[src/rtl/ram_burst_master.sv]
// Burst initiator for the single-port RAM word interface: one write or read
// burst of 1..MAX_LEN consecutive words at a time, streamed over valid/ready.
module ram_burst_master #(
    parameter int MEM_WORDS = 1048576,
    parameter int MAX_LEN   = 16
) (
    input  logic        clk,
    input  logic        rst_n,
    input  logic        cmd_valid,
    output logic        cmd_ready,
    input  logic        cmd_write,
    input  logic [31:0] cmd_addr,
    input  logic [4:0]  cmd_len,
    input  logic        wr_valid,
    output logic        wr_ready,
    input  logic [31:0] wr_data,
    output logic        rd_valid,
    input  logic        rd_ready,
    output logic [31:0] rd_data,
    output logic        done,
    output logic        err,
    output logic        ram_load,
    output logic        ram_save,
    output logic [31:0] ram_addr,
    output logic [31:0] ram_data,
    input  logic [31:0] ram_value
);

    localparam logic [4:0]  MAX_LEN_W = 5'(MAX_LEN);
    localparam logic [32:0] MEM_LIMIT = 33'(MEM_WORDS);

    typedef enum logic [2:0] {IDLE, WRITE, READ, DONE, ERR} state_t;

    state_t      state, state_next;
    logic [31:0] cur_addr, cur_addr_next;
    logic [4:0]  remaining, remaining_next;
    logic [4:0]  issue_left, issue_left_next;
    logic [4:0]  resp_left, resp_left_next;
    logic        hold, hold_next;
    logic [32:0] end_addr;
    logic        legal;

    // 33-bit sum so a command that wraps past 2^32 is rejected too
    assign end_addr = {1'b0, cmd_addr} + {28'd0, cmd_len};
    assign legal    = (cmd_len != 5'd0) && (cmd_len <= MAX_LEN_W) && (end_addr <= MEM_LIMIT);

    always_ff @(posedge clk or negedge rst_n) begin
        if (!rst_n) begin
            state      <= IDLE;
            cur_addr   <= '0;
            remaining  <= '0;
            issue_left <= '0;
            resp_left  <= '0;
            hold       <= 1'b0;
        end else begin
            state      <= state_next;
            cur_addr   <= cur_addr_next;
            remaining  <= remaining_next;
            issue_left <= issue_left_next;
            resp_left  <= resp_left_next;
            hold       <= hold_next;
        end
    end

    always_comb begin
        state_next      = state;
        cur_addr_next   = cur_addr;
        remaining_next  = remaining;
        issue_left_next = issue_left;
        resp_left_next  = resp_left;
        hold_next       = 1'b0;
        cmd_ready       = 1'b0;
        wr_ready        = 1'b0;
        rd_valid        = 1'b0;
        rd_data         = '0;
        done            = 1'b0;
        err             = 1'b0;
        ram_load        = 1'b0;
        ram_save        = 1'b0;
        ram_addr        = '0;
        ram_data        = '0;

        case (state)
            IDLE: begin
                cmd_ready = 1'b1;
                if (cmd_valid) begin
                    cur_addr_next = cmd_addr;
                    if (!legal) begin
                        state_next = ERR;
                    end else if (cmd_write) begin
                        state_next     = WRITE;
                        remaining_next = cmd_len;
                    end else begin
                        state_next      = READ;
                        issue_left_next = cmd_len;
                        resp_left_next  = cmd_len;
                    end
                end
            end

            WRITE: begin
                wr_ready = 1'b1;
                ram_save = wr_valid;
                ram_addr = cur_addr;
                ram_data = wr_data;
                if (wr_valid) begin
                    cur_addr_next  = cur_addr + 32'd1;
                    remaining_next = remaining - 5'd1;
                    if (remaining == 5'd1) begin
                        state_next = DONE;
                    end
                end
            end

            READ: begin
                ram_addr = cur_addr;
                rd_valid = hold;
                // RAM value only moves on a load edge, so it is the held word
                rd_data  = hold ? ram_value : '0;
                ram_load = (issue_left != 5'd0) && (!hold || rd_ready);
                if (ram_load) begin
                    cur_addr_next   = cur_addr + 32'd1;
                    issue_left_next = issue_left - 5'd1;
                end
                hold_next = ram_load || (hold && !rd_ready);
                if (hold && rd_ready) begin
                    resp_left_next = resp_left - 5'd1;
                    if (resp_left == 5'd1) begin
                        state_next = DONE;
                    end
                end
            end

            DONE: begin
                done       = 1'b1;
                state_next = IDLE;
            end

            ERR: begin
                err        = 1'b1;
                state_next = IDLE;
            end

            default: state_next = IDLE;
        endcase
    end

endmodule

[config.mk]
export PLATFORM = ihp-sg13g2
export DESIGN_NAME = ram_burst_master
export DESIGN_NICKNAME = d
export VERILOG_FILES = /design/src/rtl/ram_burst_master.sv
export SDC_FILE = /design/constraint.sdc
export NUM_CORES = 1
export LEC_CHECK = 0
export ABC_AREA = 0
export BUFFER_PORTS_ARGS = -buffer_cell sg13g2_buf_2
export CAP_MARGIN = 20
export CORE_MARGIN = 24
export CORE_UTILIZATION = 45
export DETAILED_ROUTE_END_ITERATION = 16
export GPL_TIMING_DRIVEN = 1
export PLACE_DENSITY = 0.8
export SLEW_MARGIN = 20
export SYNTH_ARGS = -nofsm -noshare
export SYNTH_HDL_FRONTEND = slang
export SYNTH_SLANG_ARGS = --single-unit
[constraint.sdc]
create_clock -name clk -period 1.65 [get_ports clk]
set_input_delay 0.165 -clock clk [delete_from_list [all_inputs] [get_ports clk]]
set_output_delay 0.165 -clock clk [all_outputs]
set_load 0.05 [all_outputs]
* Word-level counts from Yosys, hierarchy flattened *
Cells that the tools add are included.

word-level totals
  bits in registers = 51
  bits in latches = 0
  memory bits (writable) = 0
  bits in read-only memories = 0
  input port bits = 107
  output and inout port bits = 103
  word-level logic and storage cells = 85
  memories kept = 0

cells by class
  $add $sub $neg = 5
  multipliers = 0
  divide/modulo/power cells = 0
  $lt $le $gt $ge = 2
  eq/ne operators = 15
  shift operators = 0
  mux-type cells = 36
  bitwise operators = 0
  reduce and logical (&&, ||, !) cells = 21

operator list
  kind                     count
  $mux W32                 7
  $pmux W32 S3             1
  $mux W5                  9
  $add A32 B5 Y33          1
  $le A33 B21 Y1 const B   1
  $add A32 B1 Y32 const B  1
  $pmux W5 S2              3
  $reduce_and A5 Y1        4
  $mux W3                  6
  $ne A2 B2 Y1 const B     9
  $sub A5 B1 Y5 const B    3
  $eq A5 B1 Y1 const B     2
  $reduce_bool A5 Y1       2
  $pmux W3 S3              1
  $mux W1                  8
  $eq A3 B2 Y1 const B     2
  $le A5 B5 Y1 const B     1
  $logic_and A1 B1 Y1      5
  $reduce_and A4 Y1        1
  $reduce_bool A2 Y1       2
  $eq A3 B1 Y1 const B     1
  $eq A3 B3 Y1 const B     1
  $logic_not A3 Y1         1
  $reduce_bool A3 Y1       1
  other kinds (4)          6

* Logic depth before layout (Yosys ltp) *
Gate-level depths: netlist of the first run.

  depth in word-level cells = 6
  gate-level depth with buffers = 13
  gate-level depth less buffers = 9

* Worst setup path after synthesis of the first run *
Ideal clock, no wire load.

  path kind = input -> register
  from = input cmd_len[4]
  to = register issue_left[1]
  library setup time = 0.126 ns
  data arrival time = 1.632 ns
  required time = 1.524 ns
  setup slack = -0.108 ns
  cell stages on the path = 11
  path buffers = 2
  cell sequence = buf_16 > or2_2 > and4_2 > and4_2 > nand4_1 > mux2_2 > or3_2 > o21ai_1 > buf_2 > mux2_1 > nand3b_1

on the way
  cells in the longest elaborated chain, start to end = 5
  elaborated cells between the ends (all ways) = 8
  classes of those cells = add/sub (1); order compare (2); eq/ne (1); reduce/logical (4)

ends and longest elaborated chain
  element                                                line  source
  start: declaration                                     13    input logic [4:0] cmd_len,
  $add A32 B5 Y33 (tied with other cells)                44    assign end_addr = {1'b0, cmd_addr} + {28'd0, cmd_len};
  $le A33 B21 Y1 or $logic_and A1 B1 Y1 (tied branches)  45    assign legal = (cmd_len != 5'd0) && (cmd_len <= MAX_LEN_W) && (end_addr <= MEM_LIMIT);
  $logic_and A1 B1 Y1 (*)                                45
  $ne A2 B2 Y1 (no line) (*)                             n/a
  $reduce_and A5 Y1 (no line) (*)                        n/a
  end signal: assignment                                 59    issue_left <= issue_left_next;
  end: declaration                                       37    logic [4:0] issue_left, issue_left_next;

Every way passes the cells marked *; elsewhere a longest branch is shown, timed or not.
A chain may end at the register's enable or synchronous reset.

* Worst setup path in the final report of the first run *
  from = register cur_addr[9]
  to = register cur_addr[31]

on the way
  cells in the longest elaborated chain, start to end = 3
  elaborated cells between the ends (all ways) = 4
  classes of those cells = add/sub (1); mux (3)

ends and longest elaborated chain
  element                      line      source
  start: declaration           35        logic [31:0] cur_addr, cur_addr_next;
  start signal: assignment     57        cur_addr <= cur_addr_next;
  $add A32 B1 Y32 (*)          107, 122
  $mux W32 (on tied branches)  121, 106
  $pmux W32 S3 (*)             83        case (state)

Every way passes the cells marked *; elsewhere a longest branch is shown, timed or not. The select of a mux whose other input is x is not followed.

==> reports/results.ini, run 1 <==
[placement]
placedCellCount=870
globalplace.congestion=0.6338
io_buffers=209
post-place-ws_ps=-120.2
dp_hpwl_mm=19.82

[clock_tree]
clk_pin_slew_ps=50
cts_root_buf=buf_4
cts_tree=built
htreeDepth=3
postCtsHoldBufs=0
numCtsBuffers=9
cts_buffer_depth=2
clock_sinks=51
clk_latency_ps=240

[synthesis]
netlist_top_cells_area=dfrbpq_1 (34%), and2_1 (12%), o21ai_1 (9.4%)
syn_nets=698
avgSynthCellArea_sq_um=12.58
synth_seq_cells=51
syn_inst=591
ys_types=38
syn_area_sq_um=7435
yosysSeqAreaShare_pct=33.61
synth_top_area_share_pct=33.61
yosys.area.top_type=dfrbpq_1
synth_warnings=1

[setup_path]
cp.required_ps=1760
max_stage_delay_ps=210
crit_type=flip-flop to flip-flop
cp_max_fo=5
critPathArrivalTime_ps=1670
end_kind=flip-flop
start_kind=flip-flop
cp_slowest_cell=dfrbpq_1
cp_cell_sequence=and4_1 -> and3_1 -> nand4_1 -> buf_4 -> nor3_2 -> and3_2 -> nand2_1 -> nor4_2 -> a21oi_1 -> o21ai_1

[timing]
rsz0062_at_grt=yes
min_period_over_period_pct=94.67
drv_slew=0
hold_ws_ps=128.1
worst_slack_ps=87.97
finalHoldViolCount=0
fin_worst_skew_ps=7.849
max_slew.worst_pin.slew_ps=254.8
finalCriticalPeriod_ps=1562
relSlewSlack_pct=89.84
drv_fanout=0
clock.fmax_ghz=0.6402
setup_viol=0

[layout]
multiInputGateArea_sq_um=4382
instances_no_fill=890
area_delta_synth_final_pct=35.58
drive_above_1_share_pct=29.78
seq_area_sq_um=2508
nets=994
nFillCells=855
diodes=0

[drt]
totalWireLength_mm=23.29
vias=5224
wl_per_cell_um=26.17
via_per_inst=5.870
ant_nets=0
drt_first_pass_iters=4
drcViolationCount=0
dr.first_iter.drc_count=369

[floorplan]
die_h_um=176.5
dieArea_sq_um=31170
start_util_pct=46.51
num_rows=33
core_sq_um=15990
die_x_um=176.5
taps=0
ioPinCount=210

[power_and_ir_drop]
vdd_drop_max_uv=7997
power_density_nw_per_um2=320.8
p_leak_nw=434.8

[grt]
grt_max_degree=9
antenna_found_initial=0
track_usage_pct=9.624
grt-ovfl-total=0
grt_pass1_vias=5038
grt_pass1_wl_mm=34.39

[job]
maxCapViolations=0

[outcome]
status=finished clean

[min_path]
hp-class=input pin to flip-flop

[layout by cell type, fill, tap and decap left out, types with 2 or more instances in the layout]
master and n:
nor4_1 7, nand2_1 40, a22oi_1 20, nand3b_1 4
and3_1 6, xor2_1 5, buf_2 225, dfrbpq_1 46
nand4_1 9, and4_1 4, and2_1 98, nor3_1 17
inv_1 42, dfrbpq_2 5, and3_2 2, nor4_2 3
a221oi_1 4, a21o_1 8, nand2b_1 7, a21oi_1 50
nand2_2 3, nand3_1 21, nor2b_1 6, a21oi_2 2
mux2_1 2, and4_2 2, nor3_2 4, o21ai_1 77
buf_1 101, buf_4 13, or2_1 6, or4_1 2
nor2_1 41
[critical path: cells and delay by family, from the launching register on]
kind                   cells  cell delay (ps)
buffers and inverters      1              110
DFF                        1              210
and+or+nand+nor            7              960
AOI/OAI and AO/OA          2              150
[Yosys cell counts, drive strengths merged]
cell	count
a221oi	4
nand3b	4
buf	45
or4	3
nor2b	6
mux2	3
o21ai	77
nand4	9
xnor2	1
or2	7
nand3	21
and4	6
nand2b	7
a21oi	52
a22oi	20
dfrbpq	51
nor4	10
inv	37
nor3	21
and2	99
or3	2
a21o	8
xor2	5
nand2	43
and3	8
nor2	42
[cells by family (layout without fill, tap and decap cells)]
kind of cell,after synthesis,after routing,share of synthesized area [%]
buffers and inverters,82,381,8.200
muxes,3,3,0.7565
DFF,51,51,33.61
AOI/OAI and AO/OA,161,161,20.88
xor gates and xnor gates,6,6,1.171
and+or+nand+nor,288,288,35.39
[registers in the layout, summed over array words and instances, names as in the netlist]
| signal | count |
|---|---|
| state | 3 |
| remaining | 5 |
| resp_left | 5 |
| issue_left | 5 |
| cur_addr | 32 |
| hold | 1 |
[power breakdown]
group / switching [mW] / internal, mW / total [mW]
sequential: 0.159 / 1.97 / 2.13
clock: 0.292 / 0.211 / 0.503
combinational: 0.320 / 0.279 / 0.599
[final timing paths]
kind / start / end / slack, ps / cells past startpoint
max: cur_addr[9] / cur_addr[31] / 90 / 10
min: cmd_valid / state[1] / 130 / 3
max reg2reg: cur_addr[9] / cur_addr[31] / 90 / 10
min reg2reg: cur_addr[27] / cur_addr[27] / 290 / 2
max in group asynchronous: rst_n / resp_left[1] / 980 / 3
min in group asynchronous: rst_n / issue_left[0] / 160 / 1
[routing by layer]
metal	GRT usage (%)	wire, um	vias up
Metal2	23.26	11340	2366
Metal4	0.08701	934	6
Metal1	-	-	2654
Metal3	15.94	11000	198
Metal5	0	19	-
[repair_timing]
| item | in CTS | in global routing |
|---|---|---|
| pin swaps | 1 | 10 |
| setup endpoints to repair | 4 | 78 |
| resized for setup | 2 | 23 |
| setup buffers | 1 | 5 |
[cell type report]
cell class                 count  area share, %
multi-input combinational    458          43.47
timing repair buffer         330          28.10
sequential                    51          24.87
inverter                      37          1.998
clock buffer                   9          1.296
clock inverter                 5         0.2700
[through the flow]
stage          setup TNS [ps]  utilization [%]  area [sq um]  power (mW)
2_1_floorplan          -20.93                -          7444       2.481
3_3_place_gp           -623.5            61.24          9791       2.680
3_5_place_dp            -1176            61.24          9791       2.718
4_1_cts                     0            62.34          9967       3.212
5_1_grt                -40.07            63.06         10080       3.378
6_report                    0            63.06         10080       3.234
(Power assumes the default switching activity.)
==> inputs of run 2 (changes only) <==
--- a/config.mk
+++ b/config.mk
@@ -10,6 +10,7 @@
 export CAP_MARGIN = 20
 export CORE_MARGIN = 24
 export CORE_UTILIZATION = 45
+export CTS_BUF_LIST = sg13g2_buf_16
 export DETAILED_ROUTE_END_ITERATION = 16
 export GPL_TIMING_DRIVEN = 1
 export PLACE_DENSITY = 0.8
==> run 2 against run 1 <==
Sequential power about the same. Worst setup slack got worse by 28 ps. Via count increased by 0.33%. Clock-buffer cell count unchanged. Die area unchanged. Sequential share of layout area decreased by 0.97 points. Critical endpoint is now resp_left[2]. Largest power group unchanged. Highest routed layer unchanged.
==> reports/results.ini, run 2 (synthesis results as in run 1) <==
[clock_tree]
clock_sinks=51  ; unchanged
clk_latency_ps=170  ; -70 ps
postCtsHoldBufs=0  ; unchanged
htreeDepth=3  ; unchanged
cts_tree=built
cts_buffer_depth=2  ; unchanged
cts_root_buf=buf_16
numCtsBuffers=9  ; unchanged
clk_pin_slew_ps=20  ; -30 ps

[setup_path]
crit_type=input pin to flip-flop
rr_startpoint=cur_addr[1]
cp.required_ps=1670  ; -90 ps
start_kind=input pin
crit_start=cmd_addr[7]
critPathArrivalTime_ps=1610  ; -60 ps
cp_max_fo=4  ; -1
end_kind=flip-flop

[floorplan]
start_util_pct=46.51  ; unchanged
core_sq_um=15990  ; unchanged
die_h_um=176.5  ; unchanged
ioPinCount=210  ; unchanged
num_rows=33  ; unchanged
die_x_um=176.5  ; unchanged
dieArea_sq_um=31170  ; unchanged
taps=0  ; unchanged

[grt]
grt_pass1_wl_mm=34.49  ; +0.29%
track_usage_pct=9.659  ; +0.035 points
grt_max_degree=9  ; unchanged
grt-ovfl-total=0  ; unchanged
grt_pass1_vias=5037  ; -0.020%
antenna_found_initial=0  ; unchanged
grtUsagemetal2_pct=23.19  ; -0.073 points
grt.metal4_usage_pct=0.08701  ; unchanged
gr-max-usage-layer=Metal2
grt_use_metal3_pct=16.12  ; +0.18 points

[placement]
io_buffers=209  ; unchanged
placed_area_sq_um=9791  ; unchanged
globalplace.congestion=0.6338  ; unchanged
placedCellCount=870  ; unchanged
dp_hpwl_mm=19.82  ; unchanged

[job]
maxCapViolations=0  ; unchanged

[timing]
finalCriticalPeriod_ps=1590  ; +28.45 ps
finalSetupTns_ps=0  ; unchanged
hold_ws_ps=203.8  ; +75.73 ps
fin_worst_skew_ps=6.628  ; -1.221 ps
max_slew.worst_pin.slew_ps=243.6  ; -11.17 ps
min_period_over_period_pct=96.39  ; +1.7 points
finalHoldViolCount=0  ; unchanged
setup_viol=0  ; unchanged
clock.fmax_ghz=0.6287  ; -1.8%
relSlewSlack_pct=90.28  ; +0.45 points
drv_slew=0  ; unchanged
rsz0062_at_grt=yes
drv_fanout=0  ; unchanged

[drt]
wl_metal2_mm=11.56  ; +1.9%
wl_per_cell_um=26.30  ; +0.52%
drt_first_pass_iters=4  ; unchanged
dr.first_iter.drc_count=340  ; -7.9%
ant_nets=0  ; unchanged
via_per_inst=5.869  ; about the same
route.metal4.wl_um=846  ; -9.4%
vias=5241  ; +0.33%
drcViolationCount=0  ; unchanged
metal3_length_mm=11.07  ; +0.70%
totalWireLength_mm=23.49  ; +0.85%

[min_path]
hp-class=input pin to flip-flop
worstHoldStart=cmd_valid

[layout]
diodes=0  ; unchanged
multiInputGateArea_sq_um=4394  ; +0.29%
area_delta_synth_final_pct=40.87
nets=997  ; +0.30%
seq_area_sq_um=2504  ; -0.14%
layout_commonest_cell=buf_2
largest_reg_flops=32  ; unchanged
drive_above_1_share_pct=29.56  ; -0.21 points
final_cell_mix=buf_2 (219), buf_1 (106), and2_1 (97), o21ai_1 (77)
nFillCells=807  ; -5.6%
regMostFlops=cur_addr
instances_no_fill=893  ; +0.34%
final_area_sq_um=10470  ; +3.9%

[power_and_ir_drop]
p_leak_nw=426.2  ; -2.0%
power_density_nw_per_um2=376.2  ; +17%
clock_power_share_pct=29.9  ; +14 points
p_comb_share_pct=15.5  ; -3.0 points
power.internal_mw=3.078  ; +25%
switching_share_pct=21.88  ; -1.9 points
vdd_drop_max_uv=9600  ; +20%
seqPwrFrac_pct=54.5  ; -11 points
power_switching_mw=0.8621  ; +12%

[outcome]
status=finished clean

run 2: changes by cell type in the layout (fill, tap and decap cells not counted), moves of 2 or more:
cell	delta
buf_4	-10
buf_8	+4
dfrbpq_2	-2
buf_1	+5
buf_16	+10
buf_2	-6
a21oi_1	-2
dfrbpq_1	+2
a21oi_2	+2
run 2: what timing repair did:
item | 4_1_cts | 5_1_grt
pin swaps | 1 | 19
cloned | 0 | 0
hold endpoints to repair | 0 | 0
setup buffers | 1 | 8
gates resized for setup | 0 | 29
setup endpoints to repair | 1 | 30
run 2: critical path, cell delays in order:
cell	delay (ps)
buf_16	50
and2_1	100
and4_2	180
and4_2	170
nand4_1	100
mux2_2	190
or3_2	200
o21ai_1	160
buf_2	130
nor2_2	40
nor4_2	140
run 2: metal layers:
metal	vias up	part of all wire, %
Metal5	-	0.047
Metal3	198	47
Metal4	6	3.6
Metal2	2374	49
Metal1	2663	-
run 2: power by group through the flow:
| stage | clock network, mW | logic (mW) | registers (mW) |
|---|---|---|---|
| floorplan | 0 | 0.391 | 2.09 |
| global placement | 0 | 0.550 | 2.13 |
| detailed placement | 0 | 0.575 | 2.14 |
| CTS | 1.20 | 0.580 | 2.13 |
| global route | 1.25 | 0.676 | 2.17 |
| finish | 1.18 | 0.612 | 2.15 |
run 2: stage by stage:
stage | power (mW) | util (%) | worst slack (ps)
2_1_floorplan | 2.481 | - | -20.93
3_3_place_gp | 2.680 | 61.24 | -91.93
5_1_grt | 4.093 | 65.52 | -36.37
3_5_place_dp | 2.718 | 61.24 | -120.2
6_report | 3.941 | 65.52 | 59.52
4_1_cts | 3.913 | 64.06 | 5.137
run 2: cell type report:
cell class | count | area share (%)
clock buffer | 9 | 3.897
clock inverter | 5 | 0.2598
inverter | 37 | 1.923
multi-input combinational | 458 | 41.95
sequential | 51 | 23.90
timing repair buffer | 333 | 28.06
run 2: path summary, 6_finish.rpt:
path                                endpoint  slack (ps)  cells past startpoint
worst max-delay path            resp_left[2]          60                     11
worst min-delay path                state[1]         200                      3
worst max register to register  cur_addr[31]          90                     10
worst min register to register  cur_addr[27]         280                      2
max in group asynchronous        cur_addr[5]         910                      3
min in group asynchronous       resp_left[3]         240                      1
==> inputs of run 3 (changes only) <==
--- a/config.mk
+++ b/config.mk
@@ -6,14 +6,14 @@
 export NUM_CORES = 1
 export LEC_CHECK = 0
 export ABC_AREA = 0
-export BUFFER_PORTS_ARGS = -buffer_cell sg13g2_buf_2
 export CAP_MARGIN = 20
 export CORE_MARGIN = 24
-export CORE_UTILIZATION = 45
+export CORE_UTILIZATION = 35
 export CTS_BUF_LIST = sg13g2_buf_16
 export DETAILED_ROUTE_END_ITERATION = 16
+export DONT_BUFFER_PORTS = 1
 export GPL_TIMING_DRIVEN = 1
-export PLACE_DENSITY = 0.8
+export PLACE_DENSITY = 0.52
 export SLEW_MARGIN = 20
 export SYNTH_ARGS = -nofsm -noshare
 export SYNTH_HDL_FRONTEND = slang
==> run 3 against run 2 <==
Worst setup slack worse by 2.5 ps. Die area grew 20%. Sequential power about the same. Global-route usage decreased by 1.4 points. Power down 3.6%. Clock skew down 3.3 ps. Critical path depth is 1 lower. Combinational power decreased by 23%. Wire length is 1.9% higher. Critical path type is now flip-flop to flip-flop. Highest routed layer is now Metal4.
==> reports/results.ini, run 3 (synthesis results as in run 1) <==
[outcome]
status=finished clean

[setup_path]
critPathArrivalTime_ps=1640  ; +30 ps
cp_max_fo=5  ; +1
start_kind=flip-flop
cp_slowest_cell=dfrbpq_1
rr_startpoint=cur_addr[8]
path_buf_inv=1  ; -1
max_stage_delay_ps=190  ; about the same
cp.required_ps=1690  ; +20 ps
end_kind=flip-flop
cp_cell_sequence=and4_1 -> and3_1 -> nand4_1 -> buf_2 -> nor3_2 -> and3_2 -> and3_1 -> a21oi_1 -> o21ai_1 -> o21ai_1
crit_start=cur_addr[8]
r2r_cells=10  ; unchanged
r2r_slack_ps=60  ; -30 ps
worstReg2RegEnd=cur_addr[31]
crit_type=flip-flop to flip-flop
cp_top_family=simple AND/OR/NAND/NOR gates

[clock_tree]
numCtsBuffers=9  ; unchanged
clock_sinks=51  ; unchanged
cts_tree=built
clk_pin_slew_ps=20  ; about the same
htreeDepth=3  ; unchanged
clk_latency_ps=160  ; about the same
postCtsHoldBufs=0  ; unchanged
cts_buffer_depth=2  ; unchanged
cts_root_buf=buf_16

[timing]
rsz0062_at_grt=yes
max_slew.worst_pin.slew_ps=274.9  ; +31.25 ps
fin_worst_skew_ps=3.341  ; -3.286 ps
finalCriticalPeriod_ps=1593  ; +2.540 ps
setup_viol=0  ; unchanged
finalSetupTns_ps=0  ; unchanged
drv_fanout=0  ; unchanged
min_period_over_period_pct=96.55  ; +0.15 points
relSlewSlack_pct=89.04  ; -1.2 points
drv_slew=0  ; unchanged
finalHoldViolCount=0  ; unchanged
hold_ws_ps=104.0  ; -99.79 ps
clock.fmax_ghz=0.6277  ; -0.16%

[layout]
area_delta_synth_final_pct=31.11
drive_above_1_share_pct=17.85  ; -12 points
seq_area_sq_um=2498  ; -0.22%
largest_reg_flops=32  ; unchanged
final_area_sq_um=9749  ; -6.9%
final_core_util_pct=47.93  ; -18 points
multiInputGateArea_sq_um=4387  ; -0.17%
layout_commonest_cell=and2_1
final_cell_mix=and2_1 (89), o21ai_1 (77), buf_1 (67), buf_8 (61)
nets=821  ; -18%
nFillCells=1248  ; +55%
diodes=0  ; unchanged
regMostFlops=cur_addr

[placement]
dp_hpwl_mm=20.28  ; +2.3%
globalplace.congestion=0.6049  ; -4.6%
placed_area_sq_um=9201  ; -6.0%
io_buffers=0  ; -100%

[drt]
wl_metal2_mm=13.39  ; +16%
dr.first_iter.drc_count=331  ; -2.6%
via_per_inst=6.388  ; +8.8%
drcViolationCount=0  ; unchanged
vias=4580  ; -13%
totalWireLength_mm=23.93  ; +1.9%
ant_nets=0  ; unchanged
metal3_length_mm=9.812  ; -11%
drt_first_pass_iters=5  ; +1
route.metal4.wl_um=727  ; -14%
wl_per_cell_um=33.37  ; +27%

[floorplan]
ioPinCount=210  ; unchanged
num_rows=37  ; +12%
start_util_pct=36.55  ; -10 points
core_sq_um=20340  ; +27%
taps=0  ; unchanged
dieArea_sq_um=37540  ; +20%
die_x_um=193.8  ; +9.8%
die_h_um=193.8  ; +9.8%

[power_and_ir_drop]
power_density_nw_per_um2=389.5  ; +3.5%
p_leak_nw=734.4  ; +72%
vdd_drop_max_uv=8159  ; -15%

[grt]
grt_max_degree=52  ; +43
antenna_found_initial=0  ; unchanged
grt-ovfl-total=0  ; unchanged
grt_pass1_vias=4462  ; -11%
grt_pass1_wl_mm=34.37  ; -0.34%
track_usage_pct=8.228  ; -1.4 points

[job]
maxCapViolations=0  ; unchanged

[min_path]
hp-class=input pin to async pin

## run 3: worst max-delay path by stage
stage | cells after the start | endpoint | slack (ps)
2_1_floorplan | 11 | issue_left[1] | -20
3_3_place_gp | 10 | issue_left[3] | -10
3_5_place_dp | 10 | issue_left[3] | -70
4_1_cts | 10 | cur_addr[31] | 10
5_1_grt | 10 | cur_addr[31] | -80
6_report | 10 | cur_addr[31] | 60
## run 3: power breakdown
group	internal, mW	total (mW)	switching (mW)
Combinational	0.211	0.470	0.259
Clock	0.802	1.20	0.396
Sequential	1.98	2.13	0.146
## run 3: per-layer routing
| layer | GRT usage (%) | part of all wire, % |
|---|---|---|
| Metal5 | 0 | 0 |
| Metal3 | 11.91 | 41 |
| Metal4 | 0.09597 | 3.0 |
| Metal2 | 22.07 | 56 |
## run 3: what timing repair did
item | CTS | global route
resized for setup | 0 | 28
setup buffers | 0 | 4
setup endpoints to repair | 0 | 63
hold endpoints to repair | 0 | 0
## run 3: final cells by class
class / count / area share [%]
clock inverters: 5 / 0.2792
multi-input cells: 458 / 45.00
flip-flops and latches: 51 / 25.63
clock buffers: 9 / 4.188
inverters: 37 / 2.066
repair buffers: 157 / 22.84
## run 3: metrics by stage
stage / std cells / setup WS [ps] / power, mW
after floorplan: 591 / -20.93 / 2.481
after global placement: 699 / -11.76 / 2.566
after detailed placement: 699 / -72.67 / 2.590
after CTS: 713 / 12.22 / 3.803
after global routing: 717 / -80.47 / 3.943
final: 717 / 56.98 / 3.797
